[src/rtl/vga_pkg.sv]
// Shared 640x480 VGA constants, pattern enum and bar colour helpers.
// Imported by vga_pattern_gen and vga_box_mover.
package vga_pkg;

  localparam int H_ACTIVE     = 640;
  localparam int H_FRONT      = 16;
  localparam int H_SYNC_WIDTH = 96;
  localparam int H_BACK       = 48;
  localparam int H_TOTAL      = 800;
  localparam int H_SYNC_START = H_ACTIVE + H_FRONT;

  localparam int V_ACTIVE     = 480;
  localparam int V_FRONT      = 10;
  localparam int V_SYNC_WIDTH = 2;
  localparam int V_BACK       = 33;
  localparam int V_TOTAL      = 525;
  localparam int V_SYNC_START = V_ACTIVE + V_FRONT;

  typedef enum logic [1:0] {
    BARS    = 2'd0,
    CHECKER = 2'd1,
    BOX     = 2'd2,
    GREY    = 2'd3
  } pattern_t;

  typedef logic [2:0] bar_idx_t;

  // Returns {r,g,b} on/off bits for each bar, white on the left to black on the right.
  function automatic logic [2:0] bar_rgb(input bar_idx_t idx);
    case (idx)
      3'd0:    bar_rgb = 3'b111;
      3'd1:    bar_rgb = 3'b110;
      3'd2:    bar_rgb = 3'b011;
      3'd3:    bar_rgb = 3'b010;
      3'd4:    bar_rgb = 3'b101;
      3'd5:    bar_rgb = 3'b100;
      3'd6:    bar_rgb = 3'b001;
      default: bar_rgb = 3'b000;
    endcase
  endfunction

  function automatic pattern_t next_pattern(input pattern_t p);
    next_pattern = pattern_t'(p + 2'd1);
  endfunction

endpackage

[src/rtl/vga_box_mover.sv]
// Bouncing box position: moves 1 px diagonally per frame tick and reverses
// direction on the tick that lands on an edge, so it never overshoots.
module vga_box_mover
  import vga_pkg::*;
#(
  parameter int H_LIMIT = 608,
  parameter int V_LIMIT = 448
) (
  input  logic       clk_in,
  input  logic       rst_n,
  input  logic       frame_tick,
  output logic [9:0] bx,
  output logic [9:0] by
);

  localparam logic [9:0] H_LIM = 10'(H_LIMIT);
  localparam logic [9:0] V_LIM = 10'(V_LIMIT);

  logic       x_fwd, y_fwd;
  logic [9:0] bx_next, by_next;

  assign bx_next = x_fwd ? bx + 10'd1 : bx - 10'd1;
  assign by_next = y_fwd ? by + 10'd1 : by - 10'd1;

  always_ff @(posedge clk_in or negedge rst_n) begin
    if (!rst_n) begin
      bx    <= '0;
      by    <= '0;
      x_fwd <= 1'b1;
      y_fwd <= 1'b1;
    end else if (frame_tick) begin
      bx <= bx_next;
      by <= by_next;
      if (x_fwd && bx_next == H_LIM)      x_fwd <= 1'b0;
      else if (!x_fwd && bx_next == '0)   x_fwd <= 1'b1;
      if (y_fwd && by_next == V_LIM)      y_fwd <= 1'b0;
      else if (!y_fwd && by_next == '0)   y_fwd <= 1'b1;
    end
  end

endmodule

[src/rtl/vga_pattern_gen.sv]
// Two-stage VGA test-pattern generator (bars, checker, bouncing box, grey ramp).
// Define VGA_PAT_AUTO_EN to auto-advance the pattern every FRAMES_PER_PATTERN frames.
module vga_pattern_gen
  import vga_pkg::*;
#(
  parameter int H_DISPLAY          = 640,
  parameter int V_DISPLAY          = 480,
  parameter int COLOR_W            = 4,
  parameter int BOX_SIZE           = 32,
  parameter int FRAMES_PER_PATTERN = 120
) (
  input  logic               clk_in,
  input  logic               rst_n,
  input  logic [9:0]         h_count,
  input  logic [9:0]         v_count,
  input  logic               hsync_in,
  input  logic               vsync_in,
  input  logic               de_in,
  input  logic               next_pat,
  output logic [COLOR_W-1:0] red,
  output logic [COLOR_W-1:0] green,
  output logic [COLOR_W-1:0] blue,
  output logic               hsync,
  output logic               vsync,
  output logic [1:0]         pattern_id
);

  localparam int BAR_W = H_DISPLAY / 8;

  logic               frame_tick;
  pattern_t           pat_q, pat_d;
  logic               pend_q, pend_d, advance, auto_hit;
  logic [7:0]         frame_cnt;
  logic [9:0]         bx, by;
  logic               in_box;
  bar_idx_t           bar_idx;
  logic [2:0]         bar_bits;
  logic [COLOR_W-1:0] col_r, col_g, col_b;
  logic [COLOR_W-1:0] r_d1, g_d1, b_d1;
  logic               de_d1, hs_d1, vs_d1;

  assign frame_tick = (h_count == 10'd0) && (v_count == 10'(V_DISPLAY));
  assign pattern_id = pat_q;

`ifdef VGA_PAT_AUTO_EN
  localparam int CNT_W = $clog2(FRAMES_PER_PATTERN + 1);
  logic [CNT_W-1:0] auto_cnt;

  assign auto_hit = (auto_cnt == CNT_W'(1));

  // Any advance, manual or automatic, gives the new pattern a full dwell time.
  always_ff @(posedge clk_in or negedge rst_n) begin
    if (!rst_n)               auto_cnt <= CNT_W'(FRAMES_PER_PATTERN);
    else if (frame_tick) begin
      if (advance)            auto_cnt <= CNT_W'(FRAMES_PER_PATTERN);
      else                    auto_cnt <= auto_cnt - 1'b1;
    end
  end
`else
  assign auto_hit = 1'b0;
`endif

  always_ff @(posedge clk_in or negedge rst_n) begin
    if (!rst_n) begin
      pat_q  <= BARS;
      pend_q <= 1'b0;
    end else begin
      pat_q  <= pat_d;
      pend_q <= pend_d;
    end
  end

  // Requests are latched until the next frame tick so changes land in blanking.
  always_comb begin
    pat_d   = pat_q;
    pend_d  = pend_q;
    advance = 1'b0;
    if (frame_tick) begin
      advance = pend_q | next_pat | auto_hit;
      pend_d  = 1'b0;
    end else if (next_pat) begin
      pend_d = 1'b1;
    end
    if (advance) pat_d = next_pattern(pat_q);
  end

  always_ff @(posedge clk_in or negedge rst_n) begin
    if (!rst_n)          frame_cnt <= '0;
    else if (frame_tick) frame_cnt <= frame_cnt + 8'd1;
  end

  vga_box_mover #(
    .H_LIMIT (H_DISPLAY - BOX_SIZE),
    .V_LIMIT (V_DISPLAY - BOX_SIZE)
  ) u_box (
    .clk_in     (clk_in),
    .rst_n      (rst_n),
    .frame_tick (frame_tick),
    .bx         (bx),
    .by         (by)
  );

  assign in_box = ({1'b0, h_count} >= {1'b0, bx}) &&
                  ({1'b0, h_count} <  {1'b0, bx} + 11'(BOX_SIZE)) &&
                  ({1'b0, v_count} >= {1'b0, by}) &&
                  ({1'b0, v_count} <  {1'b0, by} + 11'(BOX_SIZE));

  // Bar index from a descending comparator chain rather than a divide.
  always_comb begin
    bar_idx = 3'd7;
    for (int i = 7; i >= 1; i--) begin
      if (h_count < 10'(i * BAR_W)) bar_idx = bar_idx_t'(i - 1);
    end
    bar_bits = bar_rgb(bar_idx);
    col_r    = '0;
    col_g    = '0;
    col_b    = '0;
    case (pat_q)
      BARS: begin
        col_r = {COLOR_W{bar_bits[2]}};
        col_g = {COLOR_W{bar_bits[1]}};
        col_b = {COLOR_W{bar_bits[0]}};
      end
      CHECKER: begin
        col_r = {COLOR_W{h_count[5] ^ v_count[5]}};
        col_g = {COLOR_W{h_count[5] ^ v_count[5]}};
        col_b = {COLOR_W{h_count[5] ^ v_count[5]}};
      end
      BOX: begin
        col_r = {COLOR_W{in_box}};
        col_g = {COLOR_W{in_box}};
        col_b = '1;
      end
      GREY: begin
        col_r = frame_cnt[7 -: COLOR_W];
        col_g = frame_cnt[7 -: COLOR_W];
        col_b = frame_cnt[7 -: COLOR_W];
      end
      default: ;
    endcase
  end

  always_ff @(posedge clk_in or negedge rst_n) begin
    if (!rst_n) begin
      r_d1  <= '0;
      g_d1  <= '0;
      b_d1  <= '0;
      de_d1 <= 1'b0;
      hs_d1 <= 1'b1;
      vs_d1 <= 1'b1;
    end else begin
      r_d1  <= col_r;
      g_d1  <= col_g;
      b_d1  <= col_b;
      de_d1 <= de_in;
      hs_d1 <= hsync_in;
      vs_d1 <= vsync_in;
    end
  end

  always_ff @(posedge clk_in or negedge rst_n) begin
    if (!rst_n) begin
      red   <= '0;
      green <= '0;
      blue  <= '0;
      hsync <= 1'b1;
      vsync <= 1'b1;
    end else begin
      red   <= de_d1 ? r_d1 : '0;
      green <= de_d1 ? g_d1 : '0;
      blue  <= de_d1 ? b_d1 : '0;
      hsync <= hs_d1;
      vsync <= vs_d1;
    end
  end

endmodule

[config.mk]
export PLATFORM = asap7
export DESIGN_NAME = vga_pattern_gen
export DESIGN_NICKNAME = d
export VERILOG_FILES = /design/src/rtl/vga_pkg.sv /design/src/rtl/vga_box_mover.sv /design/src/rtl/vga_pattern_gen.sv
export SDC_FILE = /design/constraint.sdc
export NUM_CORES = 1
export LEC_CHECK = 0
export BUFFER_PORTS_ARGS = -buffer_cell BUFx2_ASAP7_75t_R
export CAP_MARGIN = 30
export CORE_ASPECT_RATIO = 1.5
export CORE_MARGIN = 1
export CORE_UTILIZATION = 48
export CORNER = BC
export CTS_CLUSTER_SIZE = 28
export DETAILED_ROUTE_END_ITERATION = 10
export PLACE_DENSITY = 0.78
export SLEW_MARGIN = 20
export SYNTH_ARGS = -nofsm -noshare
export SYNTH_HDL_FRONTEND = slang
export SYNTH_HIERARCHICAL = 1
export SYNTH_MINIMUM_KEEP_SIZE = 0
export SYNTH_SLANG_ARGS = --single-unit
[constraint.sdc]
# times in ps, capacitances in fF
create_clock -name clk_in -period 270 [get_ports clk_in]
set_input_delay 27 -clock clk_in [delete_from_list [all_inputs] [get_ports clk_in]]
set_output_delay 27 -clock clk_in [all_outputs]
set_load 2 [all_outputs]
==> flow_summary.json, run 1 <==
{
  "setup_ws_ps": 20.6,
  "track_usage_pct": 8.33,
  "power_frac_comb_pct": 13.8,
  "grt_first_pass_wirelength_mm": 2.09,
  "placed_area_um2": 76.6,
  "port-buffer-count": 41,
  "root_buffer": "BUFx4",
  "path_clk_slew_ps": 19,
  "worstSetupEndpointType": "register",
  "crit_arrival_ps": 286,
  "vias_per_cell": 6.59,
  "cp_max_fo": 5,
  "fin_crit_ps": 249,
  "drc": 0,
  "fillerInstances": 728,
  "num_rows": 53,
  "drtPass1Iterations": 4,
  "p_int_uw": 415,
  "p_leak_nw": 48.5,
  "cp.required_ps": 306,
  "synthAdderAreaFrac_pct": 2.14,
  "fmax_mhz": 4010,
  "rsz0062_at_grt": "false",
  "crit_type": "register to register",
  "final_common_cell": "INVx1",
  "final_cell_mix": "INVx1 (77), DFFASRHQNx1 (62), TIEHIx1 (62)",
  "synthSimpleGateAreaFrac_pct": 24.8,
  "pre_cts_slack_ps": 5.43,
  "design.die.area_um2": 194,
  "cts_resized": 0,
  "avgSynthCellArea_um2": 0.137,
  "cts_setup_buffers": 0,
  "ir_drop_v": 0.00304,
  "finalSetupTns_ps": 0,
  "worstHoldStart": "next_pat",
  "cts.sinks": 62,
  "clockPowerShare_pct": 40.9,
  "die_h_um": 16.6,
  "yosysUniqueCellTypes": 46,
  "status": "completed",
  "finClkSkew_ps": 3.30,
  "hold_path_class": "input port to register",
  "netlist_instances": 498,
  "p_seq_share_pct": 45.3,
  "setup.worst_path.start": "u_box/y_fwd",
  "start_util_pct": 49.2,
  "hold_viol_final": 0,
  "yosysWarnings": 33,
  "syn2layout_area_growth_pct": 16.3,
  "drt-total-wl_mm": 1.32,
  "power_density_nw_per_um2": 7870,
  "p_sw_uw": 208,
  "drive_above_1_share_pct": 40.1,
  "globalRouteOverflowTotal": 0,
  "drv_slew": 0,
  "wire_per_inst_um": 1.80,
  "max_slew_margin_pct": 58.3,
  "grt_max_degree": 37,
  "nets": 652,
  "tightest_slew_ps": 133,
  "ios": 42,
  "dpl.hpwl_mm": 1.06,
  "grt_pass1_vias": 4374,
  "post-route-period-util_pct": 92.4,
  "syn_area_um2": 68.1,
  "clk_latency_ps": 47,
  "diodes": 0,
  "cp-start-kind": "register",
  "synth_xor_area_share_pct": 10.6,
  "setup_viol": 0,
  "synth_comb_area_leader": "simple AND/OR/NAND/NOR gates",
  "synth-seq-cells": 62,
  "htreeDepth": 3,
  "cts_buffers": 9,
  "coreArea_um2": 138,
  "worstReg2RegStart": "u_box/y_fwd",
  "clockBufferDepth": 2,
  "postRouteAntennaNets": 0,
  "place_congestion": 0.599,
  "switching_share_pct": 33.4,
  "fp.dieW_um": 11.7,
  "dr_total_vias": 4843,
  "drv_cap": 0,
  "drt_iter0_drc": 110,
  "fin_area_um2": 79.2,
  "synth_compound_area_share_pct": 18.0,
  "cts_tree": "done",
  "yosysSeqAreaShare_pct": 34.5
}
==> state kept, by name (all words and copies together), names as in the netlist, 2 cells and up <==
name	flops
u_box/bx	10
u_box/by	10
frame_cnt	8
b_d1	4
blue	4
g_d1	4
green	4
r_d1	4
red	4
pattern_id	2
==> timing repair <==
item                                   in CTS  in global routing
hold buffers                                9                  2
setup endpoints to repair                   0                  0
endpoints found under the hold margin       7                  2
==> power groups by stage <==
stage	logic, mW	registers (mW)	clock network [mW]
2_1_floorplan	0.0559	0.289	0
3_3_place_gp	0.0812	0.290	0
3_5_place_dp	0.0820	0.290	0
4_1_cts	0.0850	0.282	0.256
5_1_grt	0.0900	0.282	0.266
6_report	0.0860	0.282	0.255
==> cells by family after synthesis <==
group	after synthesis
flip-flops	62
other	2
XOR/XNOR	45
buffers and inverters	110
AND/OR/NAND/NOR	173
adder cells (fa/ha/maj)	10
AO/OA/AOI/OAI	96
==> path summary, 6_finish.rpt <==
kind | to | slack, ps | depth (start not counted)
hold / removal | pend_q | 7 | 3
setup reg to reg | u_box/y_fwd | 21 | 8
hold reg to reg | red[0] | 31 | 1
min in group asynchronous | u_box/bx[2] | 10 | 2
max in group asynchronous | r_d1[2] | 185 | 3
setup / recovery | u_box/y_fwd | 21 | 8
==> routing by layer <==
metal | track usage [%] | wire length [um] | up-vias
M1 | - | - | 1873
M2 | 16.0 | 412 | 2658
M3 | 19.6 | 771 | 276
M4 | 1.97 | 100 | 36
M5 | 2.44 | 37 | 0
M6 | 0 | 0 | 0
M7 | 0 | 0 | -
==> worst max-delay path, cell delays in order (launching register included) <==
cell,delay (ps)
DFFASRHQNx1,45
INVx1,23
FAx1,24
INVx1,19
AND5x1,35
OR3x1,17
AND5x1,31
AND5x1,30
OR3x2,14
==> layout make-up <==
cell class,instances,area (um^2),area share [%]
Timing Repair Buffer,85,6.68,8.43
Tap cell,106,3.09,3.90
Clock inverter,7,0.889,1.12
Inverter,80,3.54,4.48
Tie cell,62,2.71,3.43
Sequential cell,62,23.5,29.7
Clock buffer,9,0.919,1.16
Multi-Input combinational cell,324,37.8,47.8
==> stage by stage <==
stage	total power, mW	utilization, %	hold WS (ps)	cells
after floorplan	0.344	-	1.21	558
after global placement	0.371	55.3	28.1	708
after detailed placement	0.372	55.3	28.1	708
after CTS	0.623	57.1	0.119	733
after global routing	0.638	57.2	6.18	735
final	0.623	57.2	7.20	735
==> synth_stat cells, drive strengths merged <==
library cell  number  area, um^2
AO211              1       0.233
OR2               20        1.81
AO221              4       0.583
OAI21              7       0.816
OAI22              3       0.437
AND5               6       0.700
OR4               22        2.27
OA211              9        1.05
OR5                8       0.933
XOR2               8        1.30
AND2              18        1.63
BUF               30        3.11
OA31               2       0.437
MAJ                8        1.05
NAND2             25        2.19
AO31               9        2.10
FA                 2       0.408
NOR3               5       0.933
AOI211             2       0.350
XNOR2             37        5.93
AO22               2       0.262
DFFASRHQN         62        23.5
AND3              14        1.24
AOI21              7       0.816
AND4              16        1.63
INV               80        3.54
AOI22              3       0.437
NOR2              25        2.19
NAND3              1       0.160
OA222              2       0.350
OR3               13        1.21
AO21              17        1.49
AO32               2       0.233
OA21              26        2.65
TIEHI              2      0.0875
Power figures use the tool's default switching activity.
==> inputs of run 2 (changes only) <==
- ABC_AREA: unset -> 1
- PLACE_DENSITY: 0.78 -> 0.77
- SLEW_MARGIN: 20 -> unset
==> run 2 against run 1 <==
Effect of this change:
- global-route usage decreased by 0.063 points
- maximum frequency increased by 2.2%
- sequential cell count unchanged
- via count increased by 6.9%
- clock skew increased by 0.57 ps
- area after synthesis increased by 14%
- total power increased by 8.4%
- clock power increased by 18%
==> flow_summary.json, run 2 <==
{
  "status": "completed",
  "cts_resized": 0,
  "yosys-top-cells-area": "DFFASRHQNx1 (30%), NOR2x1 (10%), XOR2x2 (7.4%)",
  "clockBufferDepth": 2,
  "postRouteAntennaNets": 0,
  "tightest_slew_ps": 117,
  "grt_first_pass_wirelength_mm": 2.34,
  "top_layer_used": "M5",
  "cts_buffers": 9,
  "worstPathCellList": "BUFx6f > FAx1 > INVx1 > NAND2x1 > NOR2x1 > OAI21x1 > NAND2x1 > INVx1 > NOR2x1 > NAND2x1 > AOI21x1 > OAI21x1",
  "die_h_um": 17.6,
  "slowest_delay_ps": 48,
  "fin_crit_ps": 244,
  "drt-total-wl_mm": 1.39,
  "wl_m2_um": 448,
  "max_slew_margin_pct": 63.5,
  "crit_arrival_ps": 280,
  "port-buffer-count": 41,
  "syn_area_um2": 77.8,
  "nets": 760,
  "drt_iter0_drc": 93,
  "wire_per_inst_um": 1.63,
  "worstSetupEndpointType": "register",
  "track_usage_pct": 8.27,
  "design.die.area_um2": 218,
  "ys_top_cells_by_count": "INVx1 (106), NOR2x1 (92), DFFASRHQNx1 (62), NAND2x1 (62), AO21x1 (41)",
  "setup_viol": 0,
  "p_leak_nw": 53.0,
  "slowest_stage": "DFFASRHQNx1",
  "dpl.hpwl_mm": 1.15,
  "cp.required_ps": 306,
  "path_clk_slew_ps": 19,
  "cts.sinks": 62,
  "rsz0062_at_grt": "false",
  "hold_path_class": "input port to async pin",
  "hold_viol_final": 0,
  "cts_tree": "done",
  "root_buffer": "BUFx4",
  "coreArea_um2": 160,
  "place_congestion": 0.544,
  "synth-seq-cells": 62,
  "fp.dieW_um": 12.4,
  "fmax_mhz": 4100,
  "vias_per_cell": 6.08,
  "crit_type": "register to register",
  "synthArstFlopShare_pct": 100,
  "synth_top_cell_by_area": "DFFASRHQNx1",
  "drive_above_1_share_pct": 25.2,
  "drv_cap": 0,
  "top_regs": "u_box/bx: 10 flops, u_box/by: 10 flops, frame_cnt: 8 flops",
  "cp-start-kind": "register",
  "yosysUniqueCellTypes": 39,
  "htreeDepth": 3,
  "final_common_cell": "INVx1",
  "cp_max_fo": 15,
  "grt_pass1_vias": 5115,
  "yosysSeqAreaShare_pct": 30.2,
  "yosys.area.top_type_share_pct": 30.2,
  "globalRouteOverflowTotal": 0,
  "dr_total_vias": 5177,
  "syn2layout_area_growth_pct": 14.9,
  "post-route-period-util_pct": 90.4,
  "fin_area_um2": 89.4,
  "power_density_nw_per_um2": 7560,
  "netlist_instances": 617,
  "drc": 0,
  "finClkSkew_ps": 3.87,
  "synth_ff_type": "DFFASRHQNx1",
  "final_cell_mix": "INVx1 (106), NOR2x1 (92), NAND2x1 (62), DFFASRHQNx1 (62), TIEHIx1 (62)",
  "num_rows": 57,
  "diodes": 0,
  "ios": 42,
  "finalSetupTns_ps": 0,
  "wl_m3_um": 819,
  "placed_area_um2": 86.0,
  "drtPass1Iterations": 4,
  "ir_drop_v": 0.00452,
  "m4WireLength_um": 91,
  "crit_top_cell": "NAND2x1",
  "synth_most_common_cell": "INVx1",
  "yosysWarnings": 33,
  "avgSynthCellArea_um2": 0.126,
  "start_util_pct": 48.8,
  "grt_max_degree": 33,
  "drv_slew": 0,
  "clk_latency_ps": 48
}
[run 2: timing repair]
action	4_1_cts	5_1_grt
setup buffers	0	0
endpoints found under the hold margin	13	0
hold buffers	11	0
[run 2: cell type report]
class,instances,area (um^2)
Clock buffer,11,1.39
Clock inverter,5,1.17
Fill cell,828,70.2
Inverter,111,4.97
Multi-Input combinational cell,426,47.6
Sequential cell,62,23.5
Tap cell,114,3.32
Tie cell,62,2.71
Timing Repair Buffer,60,4.72
[run 2: cell families after synthesis]
| family | synth area share (%) |
|---|---|
| other cells | 0.112 |
| compound gates | 18.6 |
| flops | 30.2 |
| fa+ha+maj | 1.20 |
| simple gates | 29.1 |
| buf+inv | 8.51 |
| xor+xnor | 12.3 |
[run 2: final timing paths]
path                            slack (ps)  cells after the start         from     endpoint
worst min register to register          29                      1      r_d1[1]       red[1]
max in group asynchronous              194                      3        rst_n       pend_q
min in group clk_in                     11                      4        de_in        de_d1
worst max-delay path                    26                     12  u_box/x_fwd  u_box/x_fwd
worst min-delay path                     9                      2        rst_n  u_box/by[4]
worst max register to register          26                     12  u_box/x_fwd  u_box/x_fwd
[run 2: per-layer routing]
| metal | global-route usage, % | vias to the layer above |
|---|---|---|
| M7 | 0 | - |
| M2 | 15.7 | 2852 |
| M5 | 1.92 | 0 |
| M6 | 0 | 0 |
| M1 | - | 2094 |
| M3 | 19.9 | 204 |
| M4 | 2.13 | 27 |
[run 2: where the power goes]
group          total [mW]  switching (mW)  internal [mW]
clock               0.302           0.156          0.146
sequential          0.276         0.00297          0.273
combinational      0.0973          0.0601         0.0371
[run 2: through the flow]
step	power, mW	cells	utilization [%]	worst slack (ps)	hold slack (ps)
3_3_place_gp	0.377	824	53.9	37.5	28.1
4_1_cts	0.678	851	56.0	29.5	8.78
6_report	0.675	851	56.0	25.9	8.58
2_1_floorplan	0.349	677	-	41.4	1.21
3_5_place_dp	0.378	824	53.9	32.8	28.1
5_1_grt	0.695	851	56.0	18.4	9.00
[run 2: critical path, delay by kind of cell, from the launching register on]
family                     cells  cell delay [ps]
AOI/OAI and AO/OA              3               33
and+or+nand+nor                5               56
DFF                            1               48
buffers and inverters          3               51
adders and majority gates      1               38
